[src/rtl/multiword_add_sequencer.sv]
// Multi-precision add/subtract sequencer: streams 8-bit operand slices LSB-first
// into an external registered adder and reassembles the full-width result.
//
// state    | meaning
// ---------+--------------------------------------------------------------
// S_IDLE   | waiting for an operand request, in_ready=1
// S_ISSUE  | driving slice k to the adder, collecting slice k-1 sum
// S_DRAIN  | adder idle, collecting top slice sum, carry and overflow
// S_DONE   | result valid, waiting for out_ready
module multiword_add_sequencer #(
    parameter int WORDS = 4
) (
    input  logic                 clk,
    input  logic                 rst,
    input  logic                 in_valid,
    output logic                 in_ready,
    input  logic [8*WORDS-1:0]   in_a,
    input  logic [8*WORDS-1:0]   in_b,
    input  logic                 in_cin,
    input  logic                 in_sub,
    output logic                 out_valid,
    input  logic                 out_ready,
    output logic [8*WORDS-1:0]   out_sum,
    output logic                 out_cout,
    output logic                 out_ovf,
    output logic [7:0]           add_a,
    output logic [7:0]           add_b,
    output logic                 add_cin,
    input  logic [7:0]           add_sum,
    input  logic                 add_cout
);

    localparam int KW = $clog2(WORDS);
    localparam logic [KW-1:0] K_LAST = KW'(WORDS - 1);

    localparam logic [1:0] S_IDLE  = 2'd0;
    localparam logic [1:0] S_ISSUE = 2'd1;
    localparam logic [1:0] S_DRAIN = 2'd2;
    localparam logic [1:0] S_DONE  = 2'd3;

    logic [1:0]            state_q, state_d;
    logic [WORDS-1:0][7:0] a_q, a_d;
    logic [WORDS-1:0][7:0] b_q, b_d;
    logic [WORDS-1:0][7:0] sum_q, sum_d;
    logic                  carry0_q, carry0_d;
    logic [KW-1:0]         k_q, k_d;
    logic                  cout_q, cout_d;
    logic                  ovf_q, ovf_d;
    logic [KW-1:0]         k_prev;

    assign k_prev = k_q - KW'(1);

    always_comb begin
        state_d  = state_q;
        a_d      = a_q;
        b_d      = b_q;
        sum_d    = sum_q;
        carry0_d = carry0_q;
        k_d      = k_q;
        cout_d   = cout_q;
        ovf_d    = ovf_q;
        add_a    = 8'h00;
        add_b    = 8'h00;
        add_cin  = 1'b0;

        case (state_q)
            S_IDLE: begin
                if (in_valid) begin
                    // B is stored pre-inverted so subtract is just add with carry0=1
                    a_d      = in_a;
                    b_d      = in_b ^ {(8*WORDS){in_sub}};
                    carry0_d = in_sub | in_cin;
                    k_d      = '0;
                    state_d  = S_ISSUE;
                end
            end
            S_ISSUE: begin
                add_a   = a_q[k_q];
                add_b   = b_q[k_q];
                // adder outputs lag one cycle, so add_cout is the carry of slice k-1
                add_cin = (k_q == '0) ? carry0_q : add_cout;
                if (k_q != '0) begin
                    sum_d[k_prev] = add_sum;
                end
                if (k_q == K_LAST) begin
                    state_d = S_DRAIN;
                end else begin
                    k_d = k_q + KW'(1);
                end
            end
            S_DRAIN: begin
                sum_d[WORDS-1] = add_sum;
                cout_d         = add_cout;
                ovf_d          = (a_q[WORDS-1][7] == b_q[WORDS-1][7]) &&
                                 (add_sum[7] != a_q[WORDS-1][7]);
                state_d        = S_DONE;
            end
            S_DONE: begin
                if (out_ready) begin
                    state_d = S_IDLE;
                end
            end
            default: begin
                state_d = S_IDLE;
            end
        endcase
    end

    always_ff @(posedge clk) begin
        if (rst) begin
            state_q  <= S_IDLE;
            a_q      <= '0;
            b_q      <= '0;
            sum_q    <= '0;
            carry0_q <= 1'b0;
            k_q      <= '0;
            cout_q   <= 1'b0;
            ovf_q    <= 1'b0;
        end else begin
            state_q  <= state_d;
            a_q      <= a_d;
            b_q      <= b_d;
            sum_q    <= sum_d;
            carry0_q <= carry0_d;
            k_q      <= k_d;
            cout_q   <= cout_d;
            ovf_q    <= ovf_d;
        end
    end

    assign in_ready  = (state_q == S_IDLE);
    assign out_valid = (state_q == S_DONE);
    assign out_sum   = sum_q;
    assign out_cout  = cout_q;
    assign out_ovf   = ovf_q;

endmodule

[config.mk]
export PLATFORM = ihp-sg13g2
export DESIGN_NAME = multiword_add_sequencer
export DESIGN_NICKNAME = d
export VERILOG_FILES = /design/src/rtl/multiword_add_sequencer.sv
export SDC_FILE = /design/constraint.sdc
export NUM_CORES = 1
export LEC_CHECK = 0
export ABC_CLOCK_PERIOD_IN_PS = 900
export BUFFER_PORTS_ARGS = -buffer_cell sg13g2_buf_2
export CORE_ASPECT_RATIO = 0.6
export CORE_MARGIN = 22
export CORE_UTILIZATION = 51
export CTS_BUF_LIST = sg13g2_buf_8
export CTS_CLUSTER_DIAMETER = 80
export DETAILED_ROUTE_END_ITERATION = 12
export PLACE_DENSITY = 0.87
export SYNTH_ARGS = -nofsm -noshare
export SYNTH_HDL_FRONTEND = slang
export SYNTH_SLANG_ARGS = --single-unit
[constraint.sdc]
create_clock -name clk -period 0.9 [get_ports clk]
set_input_delay 0.18 -clock clk [delete_from_list [all_inputs] [get_ports clk]]
set_output_delay 0.18 -clock clk [all_outputs]
set_load 0.05 [all_outputs]
Word-level counts from Yosys, hierarchy flattened
Index checks and enable logic that the tools add are counted.
{"block": "word_totals", "ff_bits": 103, "input_bits": 79, "wordCells": 67}
{"block": "classes", "add_sub_neg": 2, "order_cmp": 3, "eq_ne": 11, "muxes": 20, "bitwise_logic": 2, "reduce_logical": 12}
{"cell": "2-to-1 mux 8 bit", "count": 5}
{"cell": "binary-select mux 8 bit (select 2 bit)", "count": 2}
{"cell": "bitwise mux 32 bit", "count": 1}
{"cell": "2-to-1 mux 32 bit", "count": 1}
{"cell": "XOR 32 bit", "count": 1}
{"cell": "demux 8 bit (select 2 bit)", "count": 1}
{"cell": "one-hot mux 8 bit (2 select lines)", "count": 1}
{"cell": "2-to-1 mux 2 bit", "count": 5}
{"cell": "inequality test 2 bit, second input constant", "count": 4}
{"cell": "one-hot mux 2 bit (4 select lines)", "count": 1}
{"cell": "== test 2 bit, second input constant", "count": 3}
{"cell": "less-than comparator 2 x 3 -> 1 bit, second input constant", "count": 2}
{"cell": "AND reduction 2 bit", "count": 3}
{"cell": "AND reduction 3 bit", "count": 2}
{"cell": "nonzero test 2 bit", "count": 3}
{"cell": "zero test 2 bit", "count": 2}
{"cell": "one-hot mux 2 bit (2 select lines)", "count": 1}
{"cell": "adder 2 x 1 -> 2 bit, second input constant", "count": 1}
{"cell": "== test 2 x 1 -> 1 bit, second input constant", "count": 1}
{"cell": ">= comparator 2 x 1 -> 1 bit, second input constant", "count": 1}
{"cell": "logical AND 1 bit", "count": 2}
{"cell": "2-to-1 mux 1 bit", "count": 2}
{"cell": "inequality test 2 x 1 -> 1 bit, second input constant", "count": 1}
{"cell": "subtractor 2 x 1 -> 2 bit, second input constant", "count": 1}
{"cell": "other kinds (3)", "count": 3}

Logic depth before layout (Yosys ltp)
Gate-level depths: netlist (run 1).
{"block": "logic_depth", "word_depth": 8, "ltp_mapped": 8}

Worst setup path before layout (run 1)
Ideal clock, no wire load.
{"block": "synth_timing", "path_type": "reg2out", "start": "register k_q[1]", "end": "output add_cin", "t_arrival_ns": 0.895, "slack_ns": -0.175, "path_stages_with_launch": 5, "path_buffers": 2, "cell_sequence": "dfrbpq_1 buf_4 buf_2 o21ai_1 a21oi_1"}
{"block": "synth_between", "elab_chain_cells": 3}
{"item": "start, declared", "line_no": "46", "text": "logic [KW-1:0] k_q, k_d;"}
{"item": "start signal, assigned", "line_no": "125", "text": "k_q <= k_d;"}
{"item": "zero test 2 bit", "line_no": "81", "text": "add_cin = (k_q == '0) ? carry0_q : add_cout;"}
{"item": "2-to-1 mux 1 bit", "line_no": "81"}
{"item": "2-to-1 mux 1 bit", "line_no": "66", "text": "case (state_q)"}
{"item": "end, declared", "line_no": "28", "text": "output logic add_cin,"}
No other way between the ends.

Worst setup path after layout (run 1)
{"block": "layout_timing", "start": "register k_q[0]", "end": "output add_b[0]"}
{"block": "layout_between", "elab_chain_cells": 3}
{"item": "binary-select mux 8 bit (select 2 bit)", "line_no": "79", "text": "add_b = b_q[k_q];"}
{"item": "2-to-1 mux 8 bit (implied by the code)", "line_no": "79"}
{"item": "2-to-1 mux 8 bit", "line_no": "66"}
{"item": "end, declared", "line_no": "27", "text": "output logic [7:0] add_b,"}
No other way between the ends. The select of a mux whose other input is x is not followed.

==> results of run 1 <==
==> final cells by class <==
type | count | area share
flip-flops and latches | 103 | 0.335
multi-input cells | 377 | 0.318
repair buffers | 269 | 0.264
tie cells | 103 | 0.0495
clock buffers | 17 | 0.0265
inverters | 6 | 0.00432
clock inverters | 9 | 0.00324
==> layout by cell type (no fill, tap or decap), types with 2 or more instances in the layout <==
cell type  Yosys  routed
buf_4          6      13
nand2_2        0       2
mux4_1        16      16
nand2b_1       5       4
inv_2          1       2
nand2_1       20      18
nor3_2         0      57
nor2b_1       26      24
inv_1          4      12
dfrbpq_2       0       4
tiehi          1     103
nand3_1       43      43
a21oi_2        2      24
dfrbpq_1     103      99
nor3_1        66       9
a21oi_1       83      61
nor2b_2        1       3
buf_2         16     125
buf_16         4      23
a221oi_1       2       2
buf_8         22      68
buf_1         13      57
mux2_1        17      17
o21ai_1       43      43
and2_2         0      17
xor2_1        32      32
==> synth_stat cells, drive strengths merged <==
| cell | instances | area (um^2) |
|---|---|---|
| dfrbpq | 103 | 5050 |
| a21oi | 85 | 782 |
| nor3 | 66 | 599 |
| buf | 61 | 1030 |
| nand3 | 43 | 390 |
| o21ai | 43 | 390 |
| xor2 | 32 | 464 |
| nor2b | 27 | 249 |
| nand2 | 20 | 145 |
| and2 | 18 | 163 |
| mux2 | 17 | 308 |
| mux4 | 16 | 610 |
| inv | 6 | 63.5 |
| nand2b | 5 | 45.4 |
| a221oi | 2 | 29.0 |
| and4 | 1 | 14.5 |
| dlygate4sd1 | 1 | 14.5 |
| nor4 | 1 | 21.8 |
| or2 | 1 | 9.07 |
| tiehi | 1 | 7.26 |
==> per-layer routing <==
| metal | up-vias | GRT usage |
|---|---|---|
| Metal5 | - | 0 |
| Metal4 | 0 | 0 |
| Metal3 | 186 | 0.154 |
| Metal2 | 2440 | 0.229 |
| Metal1 | 2598 | - |
==> metrics by stage <==
step	hold slack, ns	cell area (um^2)
after global routing	0.0968	15100
after CTS	0.0879	14200
after floorplan	0.266	11200
final	0.114	15100
after global placement	0.283	12800
after detailed placement	0.292	12800
==> state kept, by name, indices dropped and copies added, names as in the netlist <==
| name | count |
|---|---|
| out_sum | 32 |
| state_q | 2 |
| out_ovf | 1 |
| a_q | 32 |
| b_q | 32 |
| out_cout | 1 |
| carry0_q | 1 |
| k_q | 2 |
==> where the power goes <==
| part | switching, mW | internal [mW] | total, mW |
|---|---|---|---|
| Sequential | 0.123 | 6.47 | 6.60 |
| Combinational | 0.915 | 1.08 | 1.99 |
| Clock | 1.18 | 1.41 | 2.58 |
| Total | 2.21 | 8.96 | 11.2 |
==> path summary, 6_finish.rpt <==
kind | startpoint | to | depth (start not counted)
worst min register to register | b_q[26] | b_q[26] | 2
worst min-delay path | in_a[7] | a_q[7] | 3
worst max register to register | state_q[0] | a_q[15] | 8
worst max-delay path | k_q[0] | add_b[0] | 4
==> timing repair <==
item,4_1_cts,5_1_grt
setup buffers,8,18
gates resized for setup,111,95
pin swaps,47,73
gates cloned,0,0
endpoints found under the setup margin,105,113
==> logic make-up after synthesis <==
group,Yosys count,synth area share
AOI/OAI and AO/OA,130,0.116
xor gates and xnor gates,32,0.0448
buffers and inverters,68,0.106
DFF,103,0.486
muxes,33,0.0885
other,1,0.000699
and+or+nand+nor,182,0.158
==> worst max-delay path, stage by stage, from the launching register on <==
cell	delay, ns
dfrbpq_2	0.24
buf_8	0.13
mux4_1	0.23
and2_2	0.10
buf_8	0.09
==> impl_metrics.ini, run 1 <==
[run_status]
status = finished with violations
violations = max-fanout violations, negative setup slack

[yosys]
syn-cell-area_mm2 = 0.0104
ys_seq_area_frac = 0.486
ys.warnings.count = 1
synth-seq-cells = 103
synthCells = 549
synth.distinct_cells = 28
syn_area_per_cell_um2 = 18.9

[floorplanning]
die_area_mm2 = 0.0353
die_w_um = 228
taps = 0
io_pins = 132
fp.coreArea_mm2 = 0.0202
placementRows = 29
initial_core_util = 0.515
die_h_um = 155

[worst_setup_path]
start_kind = flip-flop
path_class = reg2out
path_max_fanout = 7
arrival_ns = 1.03
crit_required_ns = 0.72
worstSetupEndpointType = output pin
rrSetupSlack_ns = -0.19

[clock_tree]
cts_buffers = 17
cts_tree = done
clk_pin_slew_ns = 0.03
ctsHoldBuffers = 0
htree_levels = 4
root_buffer = buf_8
cts_buffer_depth = 2
clkLatencyLatePin_ns = 0.24
cts.sinks = 103

[job]
cap_violations = 0

[placed_design]
dp_hpwl_um = 18900
dpl.cell_count = 837
numPortBuffers = 131
preCtsSetupSlack_ns = -0.123
gp_congestion = 0.551

[drt]
route.metal3.wl_um = 12100
drt-pass1-iter-count = 4
routed_wl_um = 27400
vias = 5224
drtIter0Drc = 357
ant_nets = 0
routedWlPerCell_um = 31.0
wl_metal2_um = 14000
highest_layer = Metal4
wl_metal4_um = 1310
avgViaCountPerCell = 5.91
post-route-drc-count = 0

[final_layout]
drive_above_1_share = 0.386
fillCellCount = 777
num_antenna_cells = 0
syn_to_final_growth_pct = 45.5
fin_nets = 956
stdcell_count = 884
multi_input_area_mm2 = 0.00480
seqCellArea_mm2 = 0.00505
utilization = 0.749

[global_routing]
grt_pass1_wl_um = 37100
grt_remaining_overflow = 0
antenna_found_initial = 0
grt_max_degree = 17
grt_use_total = 0.0935
grt_pass1_vias = 5231

[sta]
period_share = 1.35
rsz0062_at_grt = yes
max_freq_mhz = 826
totalNegativeSetupSlack_ns = -13.87
finalHoldViolCount = 0
fin_ws_ns = -0.311
setup_viol = 112
finClkSkew_ns = 0.00338
slew_violations = 0
slew_headroom = 0.899
fin_crit_ns = 1.21
worstMarginPinSlew_ns = 0.254
drv_fanout = 1

[power]
power_leakage_nw = 472
ir_drop_v = 0.00905
power_mw = 11.2
power_density_mw_per_mm2 = 740

[min_path]
hp-class = in2reg
No activity file was read; power rests on OpenSTA's default activity.
==> run 2: changes to the inputs <==
TNS_END_PERCENT = 5   (was not set)
==> run 2 against run 1 <==
  * The flow still finishes with violations (max-fanout violations, negative setup slack)
  * Die area unchanged
  * Core utilization decreased by 6.3 points
  * Wire length decreased by 12%
  * Worst setup slack got worse by 0.0051 ns
  * Largest cell class unchanged
  * Largest power group unchanged
==> impl_metrics.ini, run 2 (synthesized netlist as in run 1, its figures left out) <==
[run_status]
status = finished with violations
violations = max-fanout violations, negative setup slack

[floorplanning]
initial_core_util = 0.515
taps = 0
fp.coreArea_mm2 = 0.0202
die_w_um = 228
placementRows = 29
io_pins = 132
die_h_um = 155
die_area_mm2 = 0.0353

[sta]
slew_violations = 0
rsz0062_at_grt = yes
slew_headroom = 0.919
whs_ns = 0.119
finalHoldViolCount = 0
setup_viol = 88
worstMarginPinSlew_ns = 0.202
max_freq_mhz = 822
drv_fanout = 1
fin_crit_ns = 1.22
period_share = 1.35
finClkSkew_ns = 0.00587
fin_ws_ns = -0.316

[final_layout]
stdcell_count = 865
utilization = 0.687
syn_to_final_growth_pct = 33.3
layout_commonest_cell = buf_2
final_cell_mix = buf_2, tiehi, dfrbpq_1
num_antenna_cells = 0
seqCellArea_mm2 = 0.00505
multi_input_area_mm2 = 0.00451
fin_nets = 937
drive_above_1_share = 0.334
fillCellCount = 952

[global_routing]
grt_max_degree = 17
antenna_found_initial = 0
grt_use_total = 0.0901
grt_pass1_vias = 5179
grt_pass1_wl_um = 36000
grt_remaining_overflow = 0

[worst_setup_path]
path_cells = buf_2, mux4_1, and2_2, buf_4
path_max_fanout = 4
worstSetupEndpointType = output pin
start_kind = flip-flop
critPathBufInv = 2
path_class = reg2out
arrival_ns = 1.04
slowest_delay_ns = 0.24
crit_required_ns = 0.72
path_delay_family = multiplexers
cp_slowest_cell = mux4_1

[drt]
drtIter0Drc = 276
ant_nets = 0
avgViaCountPerCell = 5.65
routed_wl_um = 24300
post-route-drc-count = 0
wl_metal2_um = 12400
vias = 4883
wl_metal4_um = 467
drt-pass1-iter-count = 5
route.metal3.wl_um = 11400
routedWlPerCell_um = 28.1

[clock_tree]
ctsHoldBuffers = 0
clk_pin_slew_ns = 0.04
cts_buffers = 17
clkLatencyLatePin_ns = 0.23
htree_levels = 4
root_buffer = buf_8
cts.sinks = 103
cts_tree = done
cts_buffer_depth = 2

[min_path]
hp-class = in2reg

[power]
ir_drop_v = 0.0138
power_density_mw_per_mm2 = 776
power_leakage_nw = 498

[placed_design]
dpl.cell_count = 837
numPortBuffers = 131
dp_hpwl_um = 19000
gp_congestion = 0.561

[job]
cap_violations = 0
==> run 2: cell count changes in the layout (fill, tap and decap cells not counted), moves of 13 or more <==
cell	before	now
buf_2	125	138
nor3_1	9	39
buf_4	13	31
nor3_2	57	27
buf_16	23	6
buf_8	68	47
==> run 2: power breakdown <==
part | internal [mW] | switching [mW] | total [mW]
clock | 1.41 | 1.15 | 2.56
sequential | 6.47 | 0.110 | 6.58
combinational | 0.809 | 0.777 | 1.59
total | 8.69 | 2.04 | 10.7
==> run 2: metrics by stage <==
| step | cell area [um^2] | setup slack, ns | setup TNS, ns | total power, mW |
|---|---|---|---|---|
| finish | 13800 | -0.316 | -7.50 | 10.7 |
| global route | 13800 | -0.366 | -13.16 | 11.0 |
| CTS | 13500 | -0.314 | -7.51 | 10.6 |
| detailed placement | 12800 | -0.193 | -8.44 | 8.05 |
| global placement | 12800 | -0.120 | -5.91 | 8.01 |
| floorplan | 11200 | -0.0110 | -0.0766 | 7.60 |
==> run 2: path summary, 6_finish.rpt <==
kind	slack, ns	to	cells past startpoint	from
worst max-delay path	-0.32	add_a[5]	4	k_q[0]
worst min-delay path	0.12	state_q[1]	2	out_ready
worst max register to register	-0.10	out_sum[7]	6	k_q[0]
worst min register to register	0.29	b_q[4]	2	b_q[4]
==> run 2: cell type report <==
cell class                      instances  share of cell area
Clock buffer                           17              0.0290
Clock inverter                          9             0.00354
Inverter                                6             0.00459
Multi-Input combinational cell        377               0.326
Sequential cell                       103               0.365
Tie cell                              103              0.0540
Timing Repair Buffer                  250               0.217
==> run 2: timing repair <==
item / CTS / global route
cloned: 0 / 0
setup endpoints to repair: 118 / 120
pin swaps: 33 / 18
setup buffers: 2 / 0
gates resized for setup: 42 / 49
==> run 2: layer usage <==
metal | vias up | share of wire | GRT usage
Metal1 | 2555 | - | -
Metal2 | 2243 | 0.51 | 0.210
Metal3 | 85 | 0.47 | 0.156
Metal4 | 0 | 0.019 | 0
Metal5 | - | 0 | 0
==> run 3: changes to the inputs <==
CORE_UTILIZATION = 50   (was 51)
PLACE_DENSITY = 0.86   (was 0.87)
==> run 3 against run 2 <==
  * The run still ends with max-fanout violations, negative setup slack unresolved
  * Worst setup slack better by 0.010 ns
  * Combinational power barely moved
  * Sequential power about the same
  * Critical endpoint is now add_a[6]
  * Cell count decreased by 0.46%
  * Critical path depth unchanged
  * Wire length shrank 2.3%
  * Fmax increased by 0.86%
  * Total power grew 0.12%
  * Sequential share of layout area fell by 0.31 points
==> impl_metrics.ini, run 3 (synthesized netlist as in run 1, its figures left out) <==
[worst_setup_path]
crit_required_ns = 0.72
reg2reg_depth = 5
worstSetupEndpointType = output pin
reg2reg_from = state_q[0]
r2r_end = out_sum[20]
path_class = reg2out
critPathBufInv = 2
start_kind = flip-flop
path_cells = buf_2, mux4_1, and2_2, buf_4
slowest_delay_ns = 0.24
rrSetupSlack_ns = -0.13
cp_slowest_cell = mux4_1
path_max_fanout = 4
path_delay_family = multiplexers
arrival_ns = 1.03

[clock_tree]
cts_tree = done
htree_levels = 4
clk_pin_slew_ns = 0.03
cts.sinks = 103
root_buffer = buf_8
cts_buffers = 17
cts_buffer_depth = 2
clkLatencyLatePin_ns = 0.24

[sta]
worstMarginPinSlew_ns = 0.206
setup_viol = 75
slew_headroom = 0.918
rsz0062_at_grt = yes
finClkSkew_ns = 0.00561
finalHoldViolCount = 0
fin_ws_ns = -0.306
max_freq_mhz = 829
drv_fanout = 1
period_share = 1.34
slew_violations = 0
fin_crit_ns = 1.21

[final_layout]
fillCellCount = 929
seqCellArea_mm2 = 0.00505
multi_input_area_mm2 = 0.00460
layout_commonest_cell = buf_2
drive_above_1_share = 0.351
syn_to_final_growth_pct = 34.5
num_antenna_cells = 0
fin_nets = 933
final_cell_mix = buf_2, tiehi, dfrbpq_1

[floorplanning]
io_pins = 132
die_h_um = 156
placementRows = 29
die_area_mm2 = 0.0358
fp.coreArea_mm2 = 0.0204
initial_core_util = 0.510
die_w_um = 230
taps = 0

[drt]
vias = 4812
drtIter0Drc = 249
avgViaCountPerCell = 5.59
routed_wl_um = 23700
routedWlPerCell_um = 27.5
drt-pass1-iter-count = 4
ant_nets = 0
post-route-drc-count = 0

[min_path]
min_to = state_q[1]
hold_start = out_ready
hold_depth = 2
hp-class = in2reg

[placed_design]
gp_congestion = 0.547
numPortBuffers = 131
dp_hpwl_um = 18800
preCtsSetupSlack_ns = -0.223

[global_routing]
antenna_found_initial = 0
grt_max_degree = 17
grt_pass1_vias = 5135
grt_use_total = 0.0869
grt_pass1_wl_um = 35200
grt_remaining_overflow = 0

[power]
power_density_mw_per_mm2 = 770
power_mw = 10.7
ir_drop_v = 0.00743
power_leakage_nw = 513

[run_status]
violations = max-fanout violations, negative setup slack
status = finished with violations

[job]
cap_violations = 0
run 3: worst max path at each step:
stage | slack [ns] | depth (start not counted) | to | startpoint
finish | -0.31 | 4 | add_a[6] | k_q[0]
global route | -0.37 | 4 | add_b[4] | k_q[0]
floorplan | -0.01 | 4 | add_a[6] | k_q[0]
detailed placement | -0.22 | 8 | b_q[5] | state_q[1]
CTS | -0.33 | 4 | add_b[2] | k_q[0]
global placement | -0.11 | 4 | add_b[1] | k_q[0]
run 3: layer usage:
metal / track usage / share of wire / up-vias / wire, um
Metal1: - / - / 2551 / -
Metal2: 0.202 / 0.51 / 2168 / 12200
Metal3: 0.150 / 0.47 / 93 / 11000
Metal4: 0.00100 / 0.020 / 0 / 486
Metal5: 0 / 0 / - / 0
run 3: cell type report:
class	count	share of cell area
inverters	6	0.00455
repair buffers	246	0.218
flip-flops and latches	103	0.362
multi-input cells	377	0.330
clock inverters	9	0.00351
clock buffers	17	0.0287
tie cells	103	0.0536
run 3: power breakdown:
| part | switching, mW | internal, mW | total [mW] |
|---|---|---|---|
| combinational | 0.794 | 0.825 | 1.62 |
| sequential | 0.103 | 6.47 | 6.58 |
| clock | 1.14 | 1.41 | 2.55 |
| total | 2.04 | 8.71 | 10.7 |
run 3: metrics by stage:
stage	hold slack [ns]	instance area, um^2	utilization	setup TNS [ns]	cells
2_1_floorplan	0.266	11200	-	-0.0766	651
3_3_place_gp	0.283	12800	0.629	-4.25	831
3_5_place_dp	0.287	12800	0.630	-8.03	833
4_1_cts	0.0922	13600	0.669	-7.69	861
5_1_grt	0.0869	14000	0.685	-12.70	861
6_report	0.108	14000	0.685	-7.44	861
run 3: timing repair:
item | in CTS | in global routing
endpoints found under the setup margin | 116 | 120
gates resized for setup | 54 | 48
pin swaps | 19 | 21
hold buffers | 0 | 0
setup buffers | 2 | 0
